This design was run with modified .lib files in place of the original ASAP7 PDK's. Gate delays, capacitances and power were changed (see the excerpt below), so these are not the results of the original ASAP7. The PDK's .lef, .gds and wire RC files are unchanged.

[src/rtl/instruction_decode_stage.sv]
// instruction_decode_stage: decode stage with 8-entry register file, jump redirect/squash and ID/EX valid/ready bundle
// Ports:
//   clk, reset                        clock and synchronous active-high reset
//   if_valid, if_pc, Opcode, Rd, Rs,
//   Partial_Address, if_ready         fetch beat in, backpressure out
//   wb_en, wb_addr, wb_data           register file writeback
//   ex_ready, id_valid, id_opcode, id_rd,
//   id_rd_data, id_rs_data, id_reg_write  ID/EX bundle toward execute
//   jump_taken, jump_target           one-cycle PC redirect
module instruction_decode_stage #(
  parameter int DATA_W = 8,
  parameter int PC_W   = 8,
  parameter int REG_AW = 3
) (
  input  logic              clk,
  input  logic              reset,
  input  logic              if_valid,
  input  logic [PC_W-1:0]   if_pc,
  input  logic [1:0]        Opcode,
  input  logic [REG_AW-1:0] Rd,
  input  logic [REG_AW-1:0] Rs,
  input  logic [5:0]        Partial_Address,
  output logic              if_ready,
  input  logic              wb_en,
  input  logic [REG_AW-1:0] wb_addr,
  input  logic [DATA_W-1:0] wb_data,
  input  logic              ex_ready,
  output logic              id_valid,
  output logic [1:0]        id_opcode,
  output logic [REG_AW-1:0] id_rd,
  output logic [DATA_W-1:0] id_rd_data,
  output logic [DATA_W-1:0] id_rs_data,
  output logic              id_reg_write,
  output logic              jump_taken,
  output logic [PC_W-1:0]   jump_target
);
  localparam int NREG = 2 ** REG_AW;
  localparam logic [PC_W-1:0] PC_HI_MASK = {{(PC_W-6){1'b1}}, 6'b0};
  logic [DATA_W-1:0] r_q [NREG];
  logic              id_valid_q, id_valid_d;
  logic              id_reg_write_q, id_reg_write_d;
  logic [1:0]        id_opcode_q, id_opcode_d;
  logic [REG_AW-1:0] id_rd_q, id_rd_d;
  logic [DATA_W-1:0] id_rd_data_q, id_rd_data_d;
  logic [DATA_W-1:0] id_rs_data_q, id_rs_data_d;
  logic              jump_taken_q, jump_taken_d;
  logic [PC_W-1:0]   jump_target_q, jump_target_d;
  logic              squash_q, squash_d;
  logic              accept, take_jump;
  logic [DATA_W-1:0] rd_val, rs_val;
  assign if_ready  = ~id_valid_q | ex_ready;
  assign accept    = if_valid & if_ready;
  // a beat in the shadow of a taken jump is wrong-path and never redirects
  assign take_jump = accept & ~squash_q & (Opcode == 2'b11);
  // write-through: a same-cycle writeback is visible to the read
  assign rd_val = (wb_en && wb_addr == Rd) ? wb_data : r_q[Rd];
  assign rs_val = (wb_en && wb_addr == Rs) ? wb_data : r_q[Rs];
  always_comb begin
    id_valid_d     = accept ? (~squash_q & (Opcode != 2'b11)) : (ex_ready ? 1'b0 : id_valid_q);
    id_reg_write_d = accept ? (~squash_q & ~Opcode[1]) : (ex_ready ? 1'b0 : id_reg_write_q);
    id_opcode_d    = accept ? Opcode : id_opcode_q;
    id_rd_d        = accept ? Rd : id_rd_q;
    id_rd_data_d   = accept ? rd_val : id_rd_data_q;
    id_rs_data_d   = accept ? rs_val : id_rs_data_q;
    jump_taken_d   = take_jump;
    squash_d       = take_jump;
    jump_target_d  = take_jump ? ((if_pc & PC_HI_MASK) | PC_W'(Partial_Address)) : jump_target_q;
  end
  always_ff @(posedge clk) begin
    if (reset) begin
      for (int i = 0; i < NREG; i++) r_q[i] <= DATA_W'(i);
      id_valid_q     <= 1'b0;
      id_reg_write_q <= 1'b0;
      id_opcode_q    <= '0;
      id_rd_q        <= '0;
      id_rd_data_q   <= '0;
      id_rs_data_q   <= '0;
      jump_taken_q   <= 1'b0;
      jump_target_q  <= '0;
      squash_q       <= 1'b0;
    end else begin
      if (wb_en) r_q[wb_addr] <= wb_data;
      id_valid_q     <= id_valid_d;
      id_reg_write_q <= id_reg_write_d;
      id_opcode_q    <= id_opcode_d;
      id_rd_q        <= id_rd_d;
      id_rd_data_q   <= id_rd_data_d;
      id_rs_data_q   <= id_rs_data_d;
      jump_taken_q   <= jump_taken_d;
      jump_target_q  <= jump_target_d;
      squash_q       <= squash_d;
    end
  end
  assign id_valid     = id_valid_q;
  assign id_reg_write = id_reg_write_q;
  assign id_opcode    = id_opcode_q;
  assign id_rd        = id_rd_q;
  assign id_rd_data   = id_rd_data_q;
  assign id_rs_data   = id_rs_data_q;
  assign jump_taken   = jump_taken_q;
  assign jump_target  = jump_target_q;
endmodule
[config.mk]
export PLATFORM = asap7
export DESIGN_NAME = instruction_decode_stage
export DESIGN_NICKNAME = d
export VERILOG_FILES = /design/src/rtl/instruction_decode_stage.sv
export SDC_FILE = /design/constraint.sdc
export NUM_CORES = 1
export LEC_CHECK = 0
export ABC_AREA = 1
export BC_NLDM_LIB_FILES = /design/modified/asap7sc7p5t_AO_RVT_FF_nldm_211120.lib /design/modified/asap7sc7p5t_INVBUF_RVT_FF_nldm_220122.lib /design/modified/asap7sc7p5t_OA_RVT_FF_nldm_211120.lib /design/modified/asap7sc7p5t_SIMPLE_RVT_FF_nldm_211120.lib /design/modified/asap7sc7p5t_SEQ_RVT_FF_nldm_220123.lib
export BUFFER_PORTS_ARGS = -buffer_cell BUFx3_ASAP7_75t_R
export CORE_ASPECT_RATIO = 1.5
export CORE_MARGIN = 1
export CORE_UTILIZATION = 64
export CORNER = BC
export DETAILED_ROUTE_END_ITERATION = 6
export PLACE_DENSITY = 0.94
export SETUP_SLACK_MARGIN = 10.0
export SLEW_MARGIN = 30
export SYNTH_ARGS = -nofsm -noshare
export SYNTH_HDL_FRONTEND = slang
export SYNTH_SLANG_ARGS = --single-unit
[constraint.sdc]
# times in ps, capacitances in fF
create_clock -name clk -period 385 [get_ports clk]
set_clock_uncertainty 20 [all_clocks]
set_input_delay 77 -clock clk [delete_from_list [all_inputs] [get_ports clk]]
set_output_delay 77 -clock clk [all_outputs]
set_load 1 [all_outputs]
[asap7_excerpts/config.mk]
# From asap7/config.mk (excerpt)
# A value set with ?= is a default, which the design's own settings replace.
export DONT_USE_CELLS          = *x1p*_ASAP7* *xp*_ASAP7*
export DONT_USE_CELLS          += SDF* ICG*
export IO_PLACER_H             ?= M4
export IO_PLACER_V             ?= M5
export PLACE_DENSITY ?= 0.60
export MIN_ROUTING_LAYER       ?= M2
export MIN_CLK_ROUTING_LAYER   ?= M4
export MAX_ROUTING_LAYER       ?= M7
[asap7_excerpts/tech.lef]
# From asap7/lef/asap7_tech_1x_201209.lef (excerpt)
LAYER M1
  TYPE ROUTING ;
  DIRECTION VERTICAL ;
  PITCH 0.036 ;
  WIDTH 0.018 ;
END M1
LAYER M2
  TYPE ROUTING ;
  DIRECTION HORIZONTAL ;
  WIDTH 0.018 ;
  PITCH 0.045 0.036 ;
END M2
LAYER M3
  TYPE ROUTING ;
  DIRECTION VERTICAL ;
  PITCH 0.036 ;
  WIDTH 0.018 ;
END M3
LAYER M4
  TYPE ROUTING ;
  DIRECTION HORIZONTAL ;
  PITCH 0.048 ;
  WIDTH 0.024 ;
END M4
LAYER M5
  TYPE ROUTING ;
  DIRECTION VERTICAL ;
  PITCH 0.048 ;
  WIDTH 0.024 ;
END M5
LAYER M6
  TYPE ROUTING ;
  DIRECTION HORIZONTAL ;
  PITCH 0.064 ;
  WIDTH 0.032 ;
END M6
LAYER M7
  TYPE ROUTING ;
  DIRECTION VERTICAL ;
  PITCH 0.064 ;
  WIDTH 0.032 ;
  TYPE ROUTING ;
  DIRECTION VERTICAL ;
END M7
# From asap7/lef/asap7sc7p5t_28_R_1x_220121a.lef (excerpt)
SITE asap7sc7p5t
  CLASS CORE ;
  SIZE 0.054 BY 0.270 ;
END asap7sc7p5t
[asap7_excerpts/setRC.tcl]
# From asap7/setRC.tcl (excerpt)
# Resistance in kohm and capacitance in fF, per um of wire. Final timing uses extracted values instead.
set_layer_rc -layer M2 -resistance 4.62311E-02 -capacitance 1.84542E-01
set_layer_rc -layer M3 -resistance 3.63251E-02 -capacitance 1.53955E-01
set_layer_rc -layer M4 -resistance 2.03083E-02 -capacitance 1.89434E-01
set_layer_rc -layer M5 -resistance 1.93005E-02 -capacitance 1.71593E-01
set_layer_rc -layer M6 -resistance 1.18619E-02 -capacitance 1.76146E-01
set_layer_rc -layer M7 -resistance 1.25311E-02 -capacitance 1.47030E-01
set_wire_rc -signal -resistance 3.23151E-02 -capacitance 1.73323E-01
set_wire_rc -clock -resistance 5.13971E-02 -capacitance 1.44549E-01
[asap7_excerpts/modified/cells.lib]
/* modified .lib: these are not the original PDK's values */
/* Excerpt of the modified library that the flow read. It holds, for a selection of cell families,
   the type with the most instances after synthesis of run 1. Some cells of the worst setup path
   after synthesis of run 1 are included. Some of that path's arcs have their delay table, with only
   the index points near the path's slews and loads. The other tables are samples, cut to their
   first index points. All files have the units and conditions of the first. Other cells, attributes
   and tables are omitted. */
/* /design/modified/asap7sc7p5t_AO_RVT_FF_nldm_211120.lib (modified) */
library (asap7sc7p5t_AO_RVT_FF_nldm_211120) {
  delay_model : table_lookup;
  capacitive_load_unit (1,ff);
  leakage_power_unit : "1pW";
  time_unit : "1ps";
  voltage_unit : "1V";
  input_threshold_pct_fall : 50;
  input_threshold_pct_rise : 50;
  nom_voltage : 0.77;
  output_threshold_pct_fall : 50;
  output_threshold_pct_rise : 50;
  slew_lower_threshold_pct_fall : 10;
  slew_lower_threshold_pct_rise : 10;
  slew_upper_threshold_pct_fall : 90;
  slew_upper_threshold_pct_rise : 90;
  lu_table_template (delay_template_7x7_x1) {
    variable_1 : input_net_transition;
    variable_2 : total_output_net_capacitance;
  }
  power_lut_template (power_template_7x7_x1) {
    variable_1 : input_transition_time;
    variable_2 : total_output_net_capacitance;
  }
  cell (AO21x1_ASAP7_75t_R) {
    area : 0.08748;
    leakage_power () {
      value : 42.6479;
    }
    pin (Y) {
      direction : output;
      function : "(A1 * A2) + (B)";
      max_capacitance : 46.08;
      timing () {
        related_pin : "A1";
        timing_sense : positive_unate;
        timing_type : combinational;
        cell_rise (delay_template_7x7_x1) {
          index_1 ("5, 10, 20");
          index_2 ("0.72, 1.44");
          values ( \
            "8.85996, 10.4944", \
            "9.49082, 11.128", \
            "10.5353, 12.2024" \
          );
        }
      }
      internal_power () {
        related_pin : "B";
        when : "(!A1 * !A2)";
        rise_power (power_template_7x7_x1) {
          index_1 ("5, 10, 20");
          index_2 ("0.72, 1.44");
          values ( \
            "0.0772291, 0.0808623", \
            "0.0735208, 0.0765105", \
            "0.0713496, 0.0740596" \
          );
        }
      }
    }
    pin (A1) {
      direction : input;
      capacitance : 0.824611;
    }
    pin (A2) {
      direction : input;
      capacitance : 0.84345;
    }
    pin (B) {
      direction : input;
      capacitance : 0.843836;
    }
  }
}
/* /design/modified/asap7sc7p5t_INVBUF_RVT_FF_nldm_220122.lib (modified) */
library (asap7sc7p5t_INVBUF_RVT_FF_nldm_211120) {
  lu_table_template (delay_template_7x7_x1) {
    variable_1 : input_net_transition;
    variable_2 : total_output_net_capacitance;
  }
  cell (BUFx2_ASAP7_75t_R) {
    area : 0.0729;
    leakage_power () {
      value : 70.4527;
    }
    pin (Y) {
      direction : output;
      function : "A";
      max_capacitance : 92.16;
    }
    pin (A) {
      direction : input;
      capacitance : 0.663598;
    }
  }
  cell (BUFx3_ASAP7_75t_R) {
    area : 0.08748;
    pin (Y) {
      direction : output;
      function : "A";
      max_capacitance : 92.16;
      timing () {
        related_pin : "A";
        timing_sense : positive_unate;
        timing_type : combinational;
        cell_fall (delay_template_7x7_x1) {
          index_1 ("5, 10");
          index_2 ("2.88, 5.76");
          values ( \
            "7.85785, 9.4062", \
            "8.77846, 10.3229" \
          );
        }
      }
    }
    pin (A) {
      direction : input;
      capacitance : 0.79754;
    }
  }
  cell (INVx1_ASAP7_75t_R) {
    area : 0.04374;
    leakage_power () {
      value : 18.2651;
    }
    pin (Y) {
      direction : output;
      function : "!A";
      max_capacitance : 46.08;
      timing () {
        related_pin : "A";
        timing_sense : negative_unate;
        timing_type : combinational;
        cell_rise (delay_template_7x7_x1) {
          index_1 ("5, 10");
          index_2 ("0.72, 1.44, 2.88");
          values ( \
            "3.39772, 4.68966, 7.21948", \
            "4.36463, 5.78979, 8.30821" \
          );
        }
      }
    }
    pin (A) {
      direction : input;
      capacitance : 0.758925;
    }
  }
}
/* /design/modified/asap7sc7p5t_OA_RVT_FF_nldm_211120.lib (modified) */
library (asap7sc7p5t_OA_RVT_FF_nldm_211120) {
  lu_table_template (delay_template_7x7_x1) {
    variable_1 : input_net_transition;
    variable_2 : total_output_net_capacitance;
  }
  cell (OA21x2_ASAP7_75t_R) {
    area : 0.10206;
    leakage_power () {
      value : 119.577;
    }
    pin (Y) {
      direction : output;
      function : "(A1 * B) + (A2 * B)";
      max_capacitance : 92.16;
      timing () {
        related_pin : "A1";
        timing_sense : positive_unate;
        timing_type : combinational;
        cell_rise (delay_template_7x7_x1) {
          index_1 ("5, 10");
          index_2 ("1.44, 2.88, 5.76");
          values ( \
            "14.8333, 17.2333, 21.3443", \
            "16.2193, 18.6199, 22.7277" \
          );
        }
      }
    }
    pin (A1) {
      direction : input;
      capacitance : 0.661642;
    }
    pin (A2) {
      direction : input;
      capacitance : 0.693884;
    }
    pin (B) {
      direction : input;
      capacitance : 0.680863;
    }
  }
}
/* /design/modified/asap7sc7p5t_SIMPLE_RVT_FF_nldm_211120.lib (modified) */
library (asap7sc7p5t_SIMPLE_RVT_FF_nldm_250407) {
  lu_table_template (delay_template_7x7) {
    variable_1 : input_net_transition;
    variable_2 : total_output_net_capacitance;
  }
  power_lut_template (power_template_7x7) {
    variable_1 : input_transition_time;
    variable_2 : total_output_net_capacitance;
  }
  cell (AND2x4_ASAP7_75t_R) {
    area : 0.1458;
    cell_leakage_power : 140.743;
    leakage_power () {
      value : 140.743;
    }
    pin (Y) {
      direction : output;
      function : "(A * B)";
      max_capacitance : 184.32;
      timing () {
        related_pin : "A";
        timing_sense : positive_unate;
        timing_type : combinational;
        cell_rise (delay_template_7x7) {
          index_1 ("5, 10");
          index_2 ("2.88, 5.76");
          values ( \
            "11.8936, 13.9924", \
            "12.7124, 14.8116" \
          );
        }
      }
    }
    pin (A) {
      direction : input;
      capacitance : 1.16214;
    }
    pin (B) {
      direction : input;
      capacitance : 1.11992;
    }
  }
  cell (NAND2x1_ASAP7_75t_R) {
    area : 0.08748;
    cell_leakage_power : 37.2416;
    leakage_power () {
      value : 37.2416;
    }
    pin (Y) {
      direction : output;
      function : "(!A) + (!B)";
      max_capacitance : 46.08;
      timing () {
        related_pin : "A";
        timing_sense : negative_unate;
        timing_type : combinational;
        cell_rise (delay_template_7x7) {
          index_1 ("5, 10");
          index_2 ("0.72, 1.44");
          values ( \
            "4.18767, 5.26889", \
            "5.07275, 6.16043" \
          );
        }
      }
      internal_power () {
        related_pin : "B";
        rise_power (power_template_7x7) {
          index_1 ("5, 10, 20");
          index_2 ("0.72, 1.44, 2.88");
          values ( \
            "0.251222, 0.274667, 0.296119", \
            "0.22913, 0.24947, 0.27313", \
            "0.221319, 0.233488, 0.249813" \
          );
        }
      }
    }
    pin (A) {
      direction : input;
      capacitance : 1.5861;
    }
    pin (B) {
      direction : input;
      capacitance : 1.58841;
    }
  }
  cell (NOR2x2_ASAP7_75t_R) {
    area : 0.1458;
    cell_leakage_power : 68.8112;
    leakage_power () {
      value : 68.8112;
    }
    pin (Y) {
      direction : output;
      function : "(!A * !B)";
      max_capacitance : 92.16;
      timing () {
        related_pin : "A";
        timing_sense : negative_unate;
        timing_type : combinational;
        cell_rise (delay_template_7x7) {
          index_1 ("5, 10, 20");
          index_2 ("1.44, 2.88, 5.76");
          values ( \
            "6.48821, 8.32, 11.8968", \
            "7.62992, 9.52546, 13.124", \
            "9.1042, 11.3716, 15.3652" \
          );
        }
      }
    }
    pin (A) {
      direction : input;
      capacitance : 2.27697;
    }
    pin (B) {
      direction : input;
      capacitance : 2.40471;
    }
  }
  cell (OR2x2_ASAP7_75t_R) {
    area : 0.08748;
    cell_leakage_power : 76.8953;
    leakage_power () {
      value : 76.8953;
    }
    pin (Y) {
      direction : output;
      function : "(A) + (B)";
      max_capacitance : 92.16;
      timing () {
        related_pin : "B";
        timing_sense : positive_unate;
        timing_type : combinational;
        cell_fall (delay_template_7x7) {
          index_1 ("5, 10");
          index_2 ("1.44, 2.88");
          values ( \
            "10.8708, 12.5104", \
            "11.8695, 13.5121" \
          );
        }
      }
    }
    pin (A) {
      direction : input;
      capacitance : 0.746355;
    }
    pin (B) {
      direction : input;
      capacitance : 0.743655;
    }
  }
}
/* /design/modified/asap7sc7p5t_SEQ_RVT_FF_nldm_220123.lib (modified) */
library (asap7sc7p5t_SEQ_RVT_FF_nldm_220123) {
  lu_table_template (delay_template_7x7) {
    variable_1 : input_net_transition;
    variable_2 : total_output_net_capacitance;
  }
  power_lut_template (passive_power_template_7x1) {
    variable_1 : input_transition_time;
  }
  cell (DFFHQNx1_ASAP7_75t_R) {
    area : 0.2916;
    leakage_power () {
      value : 102.475;
    }
    pin (QN) {
      direction : output;
      function : "IQN";
      max_capacitance : 46.08;
      timing () {
        related_pin : "CLK";
        timing_sense : non_unate;
        timing_type : rising_edge;
        cell_rise (delay_template_7x7) {
          index_1 ("5, 10, 20");
          index_2 ("0.72, 1.44, 2.88");
          values ( \
            "28.3541, 31.1524, 35.7276", \
            "29.6754, 32.4402, 37.0206", \
            "31.829, 34.629, 39.2034" \
          );
        }
      }
    }
    pin (CLK) {
      direction : input;
      capacitance : 0.678613;
      internal_power () {
        when : "(!D * !QN)";
        fall_power (passive_power_template_7x1) {
          index_1 ("5, 10");
          values ( \
            "0.401466, 0.398225" \
          );
        }
      }
    }
    pin (D) {
      direction : input;
      capacitance : 0.807755;
    }
    ff (IQN,IQNN) {
      clocked_on : "CLK";
      next_state : "!D";
    }
  }
}
# results with the modified .lib
======== Cells and area after synthesis of run 1, for the excerpt's cell types ========
cells by type
  cell              count  area of all instances (sq um)
  NAND2x1           191    16.709
  INVx1             113    4.943
  DFFHQNx1          96     27.994
  AO21x1            86     7.523
  BUFx2             32     2.333
  BUFx3             13     1.137
  OA21x2            11     1.123
  NOR2x2            7      1.021
  OR2x2             3      0.262
  AND2x4            1      0.146
  other types (22)  166    20.718
  total             719    83.908

======== Worst setup path after synthesis of run 1, arc by arc ========
OpenSTA, ideal clock, no wires.
launch
  path type ............................... input port to output port
  input arrival ........................... 77.0 ps
arcs
  cell   pins    edges         input slew (ps)  load (fF)  cell delay (ps)
  OR2x2  B -> Y  fall -> fall  0.0              0.80       9.1
  BUFx3  A -> Y  fall -> fall  4.4              4.24       8.5
end of the path
  data arrival time ....................... 94.6 ps
  required time ........................... 288.0 ps
  setup slack ............................. 193.4 ps

# results with the modified .lib
==> results.json, run 1 <==
{
  "criticalPathCategory": "in2reg",
  "routed-wl-m4_microns": 211,
  "rows": 51,
  "postCtsSetupBuffers": 0,
  "p_per_area_nw_per_um2": 6707,
  "dieWidth_microns": 11.35,
  "fmax_ghz": 4.058,
  "synth_seq_area_share_pct": 33.36,
  "wl_m2_microns": 492,
  "grt_max_degree": 40,
  "min_from": "jump_target[0]",
  "remaining_drc_errors": 0,
  "h-tree-depth": 3,
  "start_util_pct": 65.61,
  "fin_ws_ps": 138.6,
  "syn_area_sq_um": 83.91,
  "cts_buffer_depth": 2,
  "syn_area_per_cell_sq_um": 0.1167,
  "cts_resized": 0,
  "cts_root_buf": "BUFx4",
  "die_area_sq_um": 181.9,
  "netlist_instances": 719,
  "crit_start": "Rd[1]",
  "place_congestion": 0.5964,
  "critPathRequiredTime_ps": 384,
  "slew_headroom_pct": 65.90,
  "layout_common_cells": "NAND2x1, INVx1, DFFHQNx1, AO21x1, BUFx3",
  "synth_ff_type": "DFFHQNx1",
  "vias_per_cell": 7.246,
  "core_area_sq_um": 127.9,
  "clkLatencyLatePin_ps": 29,
  "synth_seq_cells": 96,
  "drt_iter0_drc": 157,
  "grt_usage_pct": 12.69,
  "cts_tree": "done",
  "grt_pass1_wl_microns": 2903,
  "critPathMaxFanout": 35,
  "vias": 6174,
  "place_area_sq_um": 88.28,
  "rsz0062_at_grt": "no",
  "reg2reg_from": "id_valid",
  "yosysWarnings": 1,
  "drt_wl_total_microns": 1876,
  "ios": 71,
  "finalCritPeriodShare_pct": 64.00,
  "dp_hpwl_microns": 1354,
  "cts_made_buffers": 9,
  "max_slew.worst_pin.slew_ps": 109.1,
  "port_buffers": 64,
  "synth_nets": 757,
  "first_pass_iters": 4,
  "ys_async_sr_fraction_pct": 0,
  "routedWlPerCell_microns": 2.202,
  "grt_overflow": 0,
  "diodes": 0,
  "cts.sinks": 96,
  "setup_viol": 0,
  "drv_slew": 0,
  "p_leak_nw": 34.44,
  "fin_area_sq_um": 89.87,
  "wl_m3_microns": 1055,
  "holdWs_ps": 10.69,
  "holdBufCountCts": 0,
  "hold_path_class": "reg2reg",
  "final_antenna_net_count": 0,
  "syn_to_final_growth_pct": 7.107,
  "status": "completed",
  "die_y_microns": 16.02,
  "drive_above_1_share_pct": 15.87,
  "nets": 783,
  "setup_tns_ps": 0,
  "peakVddDrop_v": 0.002753,
  "cts.clk_slew.worst_paths_ps": 14,
  "maxCapViolations": 0,
  "layout.cells.most_common": "NAND2x1",
  "worstPathArrival_ps": 246,
  "synth_cell_types": 32,
  "cp-end-kind": "register",
  "hold_viol": 0,
  "worst_setup_path_start_kind": "primary input",
  "grt_pass1_vias": 6060,
  "place_ws_ps": 105.3,
  "min_period_ps": 246.4
}
==> per-layer routing <==
layer | track usage [%] | part of all wire [%] | vias up
M1 | - | - | 2386
M2 | 22.43 | 26 | 3219
M3 | 30.17 | 56 | 467
M4 | 2.249 | 11 | 102
M5 | 5.711 | 6.2 | 0
M6 | 0 | 0 | 0
M7 | 0 | 0 | -
==> worst max-delay path, stage by stage <==
cell     delay (ps)
BUFx3            25
INVx5            32
NAND2x1           8
NAND2x1           6
NAND2x1           4
AOI21x1          36
INVx2            18
NAND2x1           9
NAND2x1           5
AOI21x1           6
==> path summary, 6_finish.rpt <==
check                    to  slack, ps  cells past startpoint
min reg2reg  jump_target[0]         11                      1
max           id_rd_data[2]        139                     10
min          jump_target[0]         11                      1
max reg2reg  jump_target[7]        187                      6
==> Yosys cell counts, types with 3 or more instances <==
| library cell | instances | area share (%) |
|---|---|---|
| AOI21x1 | 44 | 6.1 |
| OR2x2 | 3 | 0.31 |
| NAND2x1 | 191 | 20 |
| INVx1 | 113 | 5.9 |
| BUFx2 | 32 | 2.8 |
| OAI21x1 | 8 | 1.1 |
| AO22x1 | 8 | 1.3 |
| AO32x1 | 42 | 5.8 |
| NAND3x1 | 25 | 4.8 |
| BUFx3 | 13 | 1.4 |
| AOI22x1 | 10 | 1.7 |
| NOR2x2 | 7 | 1.2 |
| BUFx6f | 3 | 0.52 |
| AO21x1 | 86 | 9.0 |
| INVx2 | 7 | 0.49 |
| OA21x2 | 11 | 1.3 |
| DFFHQNx1 | 96 | 33 |
==> through the flow <==
step / power, mW / util (%) / instances
CTS: 0.6013 / 70.27 / 852
detailed placement: 0.4009 / 69.03 / 836
global placement: 0.3980 / 69.03 / 836
finish: 0.6028 / 70.27 / 852
floorplan: 0.3728 / - / 719
global route: 0.6156 / 70.27 / 852
==> logic make-up after synthesis <==
logic type / Yosys count / share of synthesized area, %
AO/OA/AOI/OAI: 213 / 27.05
buffers and inverters: 175 / 12.09
flip-flops: 96 / 33.36
AND/OR/NAND/NOR: 235 / 27.49
==> layout make-up <==
class / instances / area [sq um]
Multi-Input combinational cell: 448 / 45.77
Fill cell: 605 / 38.02
Sequential cell: 96 / 27.99
Inverter: 125 / 5.861
Timing Repair Buffer: 65 / 5.686
Tap cell: 102 / 2.974
Clock buffer: 11 / 1.123
Clock inverter: 5 / 0.4666
==> where the power goes <==
| part | switching (mW) | internal (mW) | total (mW) |
|---|---|---|---|
| Combinational | 0.130 | 0.0418 | 0.171 |
| Sequential | 0.00790 | 0.217 | 0.225 |
| Clock | 0.161 | 0.0454 | 0.207 |
==> registers in the layout, indices dropped and copies added, names as in the netlist <==
name,count
id_rd,3
squash_q,1
id_rd_data,8
id_valid,1
jump_target,8
id_opcode,2
r_q,64
id_rs_data,8
id_reg_write,1
Note: power is estimated with default switching activity, not from simulation.
==> run 2: changes to the inputs <==
--- a/config.mk
+++ b/config.mk
@@ -10,10 +10,10 @@
 export BUFFER_PORTS_ARGS = -buffer_cell BUFx3_ASAP7_75t_R
 export CORE_ASPECT_RATIO = 1.5
 export CORE_MARGIN = 1
-export CORE_UTILIZATION = 64
+export CORE_UTILIZATION = 54
 export CORNER = BC
 export DETAILED_ROUTE_END_ITERATION = 6
-export PLACE_DENSITY = 0.94
+export PLACE_DENSITY = 0.86
 export SETUP_SLACK_MARGIN = 10.0
 export SLEW_MARGIN = 30
 export SYNTH_ARGS = -nofsm -noshare
==> constraint.sdc (replaced) <==
# times in ps, capacitances in fF
create_clock -name clk -period 220 [get_ports clk]
set_clock_uncertainty 20 [all_clocks]
set_input_delay 44 -clock clk [delete_from_list [all_inputs] [get_ports clk]]
set_output_delay 44 -clock clk [all_outputs]
set_load 1 [all_outputs]
# results with the modified .lib
==> results.json, run 2 (same netlist as run 1, synthesis figures left out) <==
{
  "multiInputGateArea_sq_um": 45.77,
  "slew_headroom_pct": 61.32,
  "start_util_pct": 54.96,
  "fin_area_sq_um": 91.78,
  "rows": 56,
  "cts_tree": "done",
  "endpoint": "id_reg_write",
  "remaining_drc_errors": 0,
  "ios": 71,
  "rsz0062_at_grt": "no",
  "cts_root_buf": "BUFx4",
  "grt_usage_pct": 11.02,
  "status": "completed",
  "maxCapViolations": 0,
  "cts.sinks": 96,
  "swShare_pct": 50.59,
  "worst_setup_path_start_kind": "register",
  "place_area_sq_um": 89.86,
  "r2r_slack_ps": 54,
  "clkLatencyLatePin_ps": 31,
  "grt_max_degree": 39,
  "drt_iter0_drc": 60,
  "criticalPathCategory": "reg2reg",
  "peakVddDrop_v": 0.004664,
  "p_per_area_nw_per_um2": 11640,
  "max_slew.worst_pin.slew_ps": 123.8,
  "hold_path_class": "in2reg",
  "final_antenna_net_count": 0,
  "setup_tns_ps": 0,
  "postCtsSetupBuffers": 0,
  "place_congestion": 0.6071,
  "drv_slew": 0,
  "rr_worst_depth": 6,
  "vias": 6331,
  "seq_area_sq_um": 27.99,
  "reg2reg_from": "id_valid",
  "diodes": 0,
  "layout.cells.most_common": "NAND2x1",
  "grt_pass1_vias": 5961,
  "combPwrFrac_pct": 28.5,
  "largest-register": "r_q",
  "num-fill-cells": 730,
  "cts_made_buffers": 9,
  "seqPwrFrac_pct": 36.8,
  "drt_wl_total_microns": 1906,
  "finalCritPeriodShare_pct": 75.49,
  "p_int_mw": 0.5280,
  "die_y_microns": 17.27,
  "worstPathArrival_ps": 169,
  "r2r_end": "id_reg_write",
  "nets": 797,
  "largest_reg_flops": 64,
  "syn_to_final_growth_pct": 9.383,
  "h-tree-depth": 3,
  "p_leak_nw": 35.48,
  "die_area_sq_um": 210.2,
  "power_mw": 1.069,
  "crit_start": "id_valid",
  "dieWidth_microns": 12.18,
  "port_buffers": 64,
  "layout_common_cells": "NAND2x1, INVx1, DFFHQNx1, AO21x1, BUFx3",
  "cts.clk_slew.worst_paths_ps": 17,
  "power_frac_clock_pct": 34.8,
  "min_period_ps": 166.1,
  "core_area_sq_um": 152.7,
  "vias_per_cell": 7.227,
  "first_pass_iters": 4,
  "dp_hpwl_microns": 1402,
  "grt_pass1_wl_microns": 2945,
  "p_sw_mw": 0.5407,
  "cts_buffer_depth": 2,
  "critPathRequiredTime_ps": 223,
  "hold_viol": 0,
  "routedWlPerCell_microns": 2.176,
  "critPathMaxFanout": 38,
  "setup_viol": 0,
  "fmax_ghz": 6.021,
  "cp-end-kind": "register",
  "drive_above_1_share_pct": 17.41,
  "grt_overflow": 0
}
## run 2: cell types whose count changed in the layout (fill, tap and decap cells not counted)
cell	previous run	this run
INVx6	1	0
BUFx4	11	9
INVx5	3	4
CKINVDCx5p33	0	1
INVx4	3	4
BUFx6f	0	4
BUFx3	65	73
BUFx2	0	2
## run 2: worst min path at each step
stage               depth (start not counted)  slack [ps]             end          startpoint
floorplan                                   1          10  jump_target[0]      jump_target[0]
global placement                            1          10  jump_target[4]      jump_target[4]
detailed placement                          1          11  jump_target[6]      jump_target[6]
CTS                                         3           1  jump_target[0]  Partial_Address[0]
global route                                3         0.4  jump_target[6]            if_pc[6]
finish                                      3         0.7  jump_target[6]            if_pc[6]
## run 2: critical path, cell delays in order, from the launching register on
cell      delay, ps
DFFHQNx1         33
OR2x2            16
NAND2x1           6
BUFx3            28
INVx1            24
OR3x1            19
AOI21x1           6
## run 2: repair_timing
action | 4_1_cts | 5_1_grt
endpoints found under the hold margin | 0 | 2
resized for setup | 0 | 0
hold buffers | 0 | 2
## run 2: power by group through the flow
stage	Sequential (mW)	Combinational [mW]	Clock (mW)
6_report	0.393	0.304	0.371
5_1_grt	0.394	0.314	0.389
4_1_cts	0.394	0.302	0.373
3_5_place_dp	0.406	0.301	0
3_3_place_gp	0.405	0.298	0
2_1_floorplan	0.404	0.248	0
## run 2: through the flow
step,cells,util [%],setup slack [ps],hold slack (ps)
floorplan,719,-,61.99,9.754
global placement,858,58.85,30.55,10.33
detailed placement,858,58.85,31.14,10.54
CTS,874,60.02,53.23,1.469
global route,876,60.11,48.08,0.4253
finish,876,60.11,53.92,0.7211
## run 2: metal layers
layer  global-route usage, %  up-vias  wire length [microns]
M1                         -     2415                      -
M2                     20.92     3351                    546
M3                     25.85      490                   1063
M4                     2.230       75                    211
M5                     3.990        0                     84
M6                         0        0                      0
M7                         0        -                      0
## run 2: final cells by class
type                            instances  area share [%]
Multi-Input combinational cell        448           49.86
Clock buffer                            9           1.001
Tap cell                              112           3.558
Timing Repair Buffer                   79           7.752
Inverter                              125           6.386
Clock inverter                          7          0.9373
Sequential cell                        96           30.50
==> run 3: changes to the inputs <==
--- a/config.mk
+++ b/config.mk
@@ -5,15 +5,15 @@
 export SDC_FILE = /design/constraint.sdc
 export NUM_CORES = 1
 export LEC_CHECK = 0
-export ABC_AREA = 1
+export ABC_AREA = 0
 export BC_NLDM_LIB_FILES = /design/modified/asap7sc7p5t_AO_RVT_FF_nldm_211120.lib /design/modified/asap7sc7p5t_INVBUF_RVT_FF_nldm_220122.lib /design/modified/asap7sc7p5t_OA_RVT_FF_nldm_211120.lib /design/modified/asap7sc7p5t_SIMPLE_RVT_FF_nldm_211120.lib /design/modified/asap7sc7p5t_SEQ_RVT_FF_nldm_220123.lib
 export BUFFER_PORTS_ARGS = -buffer_cell BUFx3_ASAP7_75t_R
 export CORE_ASPECT_RATIO = 1.5
 export CORE_MARGIN = 1
-export CORE_UTILIZATION = 54
+export CORE_UTILIZATION = 59
 export CORNER = BC
 export DETAILED_ROUTE_END_ITERATION = 6
-export PLACE_DENSITY = 0.86
+export PLACE_DENSITY = 0.89
 export SETUP_SLACK_MARGIN = 10.0
 export SLEW_MARGIN = 30
 export SYNTH_ARGS = -nofsm -noshare
==> constraint.sdc (replaced) <==
# times in ps, capacitances in fF
create_clock -name clk -period 160 [get_ports clk]
set_clock_uncertainty 20 [all_clocks]
set_input_delay 32 -clock clk [delete_from_list [all_inputs] [get_ports clk]]
set_output_delay 32 -clock clk [all_outputs]
set_load 1 [all_outputs]
# results with the modified .lib
==> results.json, run 3 <==
{
  "dp.cells": 813,
  "dieWidth_microns": 11.44,
  "layout_common_cells": "BUFx3, DFFHQNx1, INVx1, NAND2x1, OA21x2",
  "port_buffers": 64,
  "swShare_pct": 43.90,
  "p_per_area_nw_per_um2": 15710,
  "drv_slew": 0,
  "place_congestion": 0.6332,
  "busiest_layer": "M3",
  "synth_area_leaders": "DFFHQNx1, OA211x2, OA21x2",
  "cts_resized": 0,
  "worst_setup_path_start_kind": "register",
  "path_buf_inv": 1,
  "syn_to_final_growth_pct": 16.29,
  "setup_tns_ps": 0,
  "setup_viol": 0,
  "rows": 52,
  "final_cells": 856,
  "slew_headroom_pct": 72.07,
  "criticalPathCategory": "reg2reg",
  "power_mw": 1.440,
  "synth_most_common_cell": "DFFHQNx1",
  "hold_viol": 0,
  "maxCapViolations": 0,
  "rsz0062_at_grt": "no",
  "grt_pass1_wl_microns": 2858,
  "cts_made_buffers": 9,
  "m2_usage_pct": 22.91,
  "cp-end-kind": "register",
  "grt_overflow": 0,
  "vias": 6297,
  "synth_top_area_share_pct": 35.51,
  "cts_tree": "done",
  "combPwrFrac_pct": 27.5,
  "cts.sinks": 96,
  "vias_per_cell": 7.356,
  "first_pass_iters": 4,
  "ios": 71,
  "synth_ff_type": "DFFHQNx1",
  "synth_commonest_cells": "DFFHQNx1, INVx1, NAND2x1",
  "p_sw_mw": 0.6323,
  "cts_root_buf": "BUFx4",
  "layout.cells.most_common": "BUFx3",
  "postCtsSetupBuffers": 0,
  "num-fill-cells": 627,
  "critPathRequiredTime_ps": 162,
  "die_y_microns": 16.16,
  "dp_hpwl_microns": 1385,
  "place_area_sq_um": 88.06,
  "drive_above_1_share_pct": 41.36,
  "grt_usage_pct": 11.88,
  "worst_path_dominant_cell_family": "simple AND/OR/NAND/NOR gates",
  "final_antenna_net_count": 0,
  "cp_slowest_stage_delay_ps": 33,
  "synth_seq_cells": 96,
  "routedWlPerCell_microns": 2.110,
  "h-tree-depth": 3,
  "p_leak_nw": 45.73,
  "start_util_pct": 59.76,
  "largest-register": "r_q",
  "ys_async_sr_fraction_pct": 0,
  "cts_buffer_depth": 2,
  "r2r_slack_ps": 15,
  "clkLatencyLatePin_ps": 30,
  "holdWs_ps": 2.062,
  "fin_ws_ps": 14.51,
  "remaining_drc_errors": 0,
  "power_frac_clock_pct": 34.1,
  "synth_seq_area_share_pct": 35.51,
  "max_slew.worst_pin.slew_ps": 89.39,
  "grt_max_degree": 48,
  "netlist_instances": 653,
  "synth_cell_types": 31,
  "multiInputGateArea_sq_um": 42.21,
  "diodes": 0,
  "p_int_mw": 0.8081,
  "grt_pass1_vias": 5831,
  "min_period_ps": 145.5,
  "worstPathArrival_ps": 148,
  "syn_area_per_cell_sq_um": 0.1207,
  "critPathSlowestCell": "DFFHQNx1",
  "seq_area_sq_um": 27.99,
  "seqPwrFrac_pct": 38.4,
  "finalCritPeriodShare_pct": 90.93,
  "m4_usage_pct": 2.889,
  "critPathMaxFanout": 12,
  "synth_nets": 691,
  "grtUsagem3_pct": 27.80,
  "place_ws_ps": -5.839,
  "hold_path_class": "in2reg",
  "status": "completed",
  "nets": 785,
  "fin_area_sq_um": 91.68,
  "peakVddDrop_v": 0.006579,
  "yosys.area.top_type": "DFFHQNx1",
  "finalCoreUtilization_pct": 69.50,
  "drt_wl_total_microns": 1806,
  "largest_reg_flops": 64,
  "drt_iter0_drc": 199,
  "yosysWarnings": 1,
  "core_area_sq_um": 131.9,
  "die_area_sq_um": 184.8,
  "fmax_ghz": 6.873,
  "cts.clk_slew.worst_paths_ps": 14,
  "cp_cell_sequence": "OR2x2, AND2x2, BUFx3, NAND2x1, OA211x2",
  "syn_area_sq_um": 78.83
}
[run 3: cell type report]
class,instances,share of cell area (%)
Multi-Input combinational cell,404,46.04
Sequential cell,96,30.53
Timing Repair Buffer,139,13.60
Inverter,97,4.723
Tap cell,104,3.308
Clock buffer,14,1.590
Clock inverter,2,0.2067
[run 3: path summary, 6_finish.rpt]
| kind | startpoint | endpoint | depth (start not counted) |
|---|---|---|---|
| max reg2reg | id_valid | jump_target[2] | 5 |
| min reg2reg | r_q[4][2] | r_q[4][2] | 2 |
| max | id_valid | jump_target[2] | 5 |
| min | wb_data[2] | r_q[1][2] | 3 |
[run 3: per-layer routing]
metal,wire length [microns],up-vias
M6,0,0
M2,550,3369
M1,-,2440
M7,0,-
M3,1010,440
M5,57,0
M4,187,48
[run 3: cell families (layout without fill, tap and decap cells)]
group	after synthesis	count (layout)	synth area share [%]
buffers and inverters	153	252	11.30
AOI/OAI and AO/OA	232	232	30.74
DFF	96	96	35.51
and+or+nand+nor	166	166	21.19
xor gates and xnor gates	6	6	1.258
[run 3: power groups by stage]
stage / registers (mW) / logic, mW / clock network (mW)
finish: 0.553 / 0.397 / 0.491
global route: 0.554 / 0.412 / 0.512
CTS: 0.553 / 0.392 / 0.489
detailed placement: 0.569 / 0.382 / 0
global placement: 0.568 / 0.376 / 0
floorplan: 0.567 / 0.295 / 0
[run 3: worst reg2reg max path, stage delays in order (launching register included)]
cell      delay [ps]
DFFHQNx1          33
OR2x2             13
AND2x2            21
BUFx3             17
NAND2x1           13
OA211x2           22
[run 3: repair_timing]
| item | in CTS | in global routing |
|---|---|---|
| hold buffers | 22 | 5 |
| endpoints found under the setup margin | 0 | 0 |
| endpoints found under the hold margin | 60 | 7 |
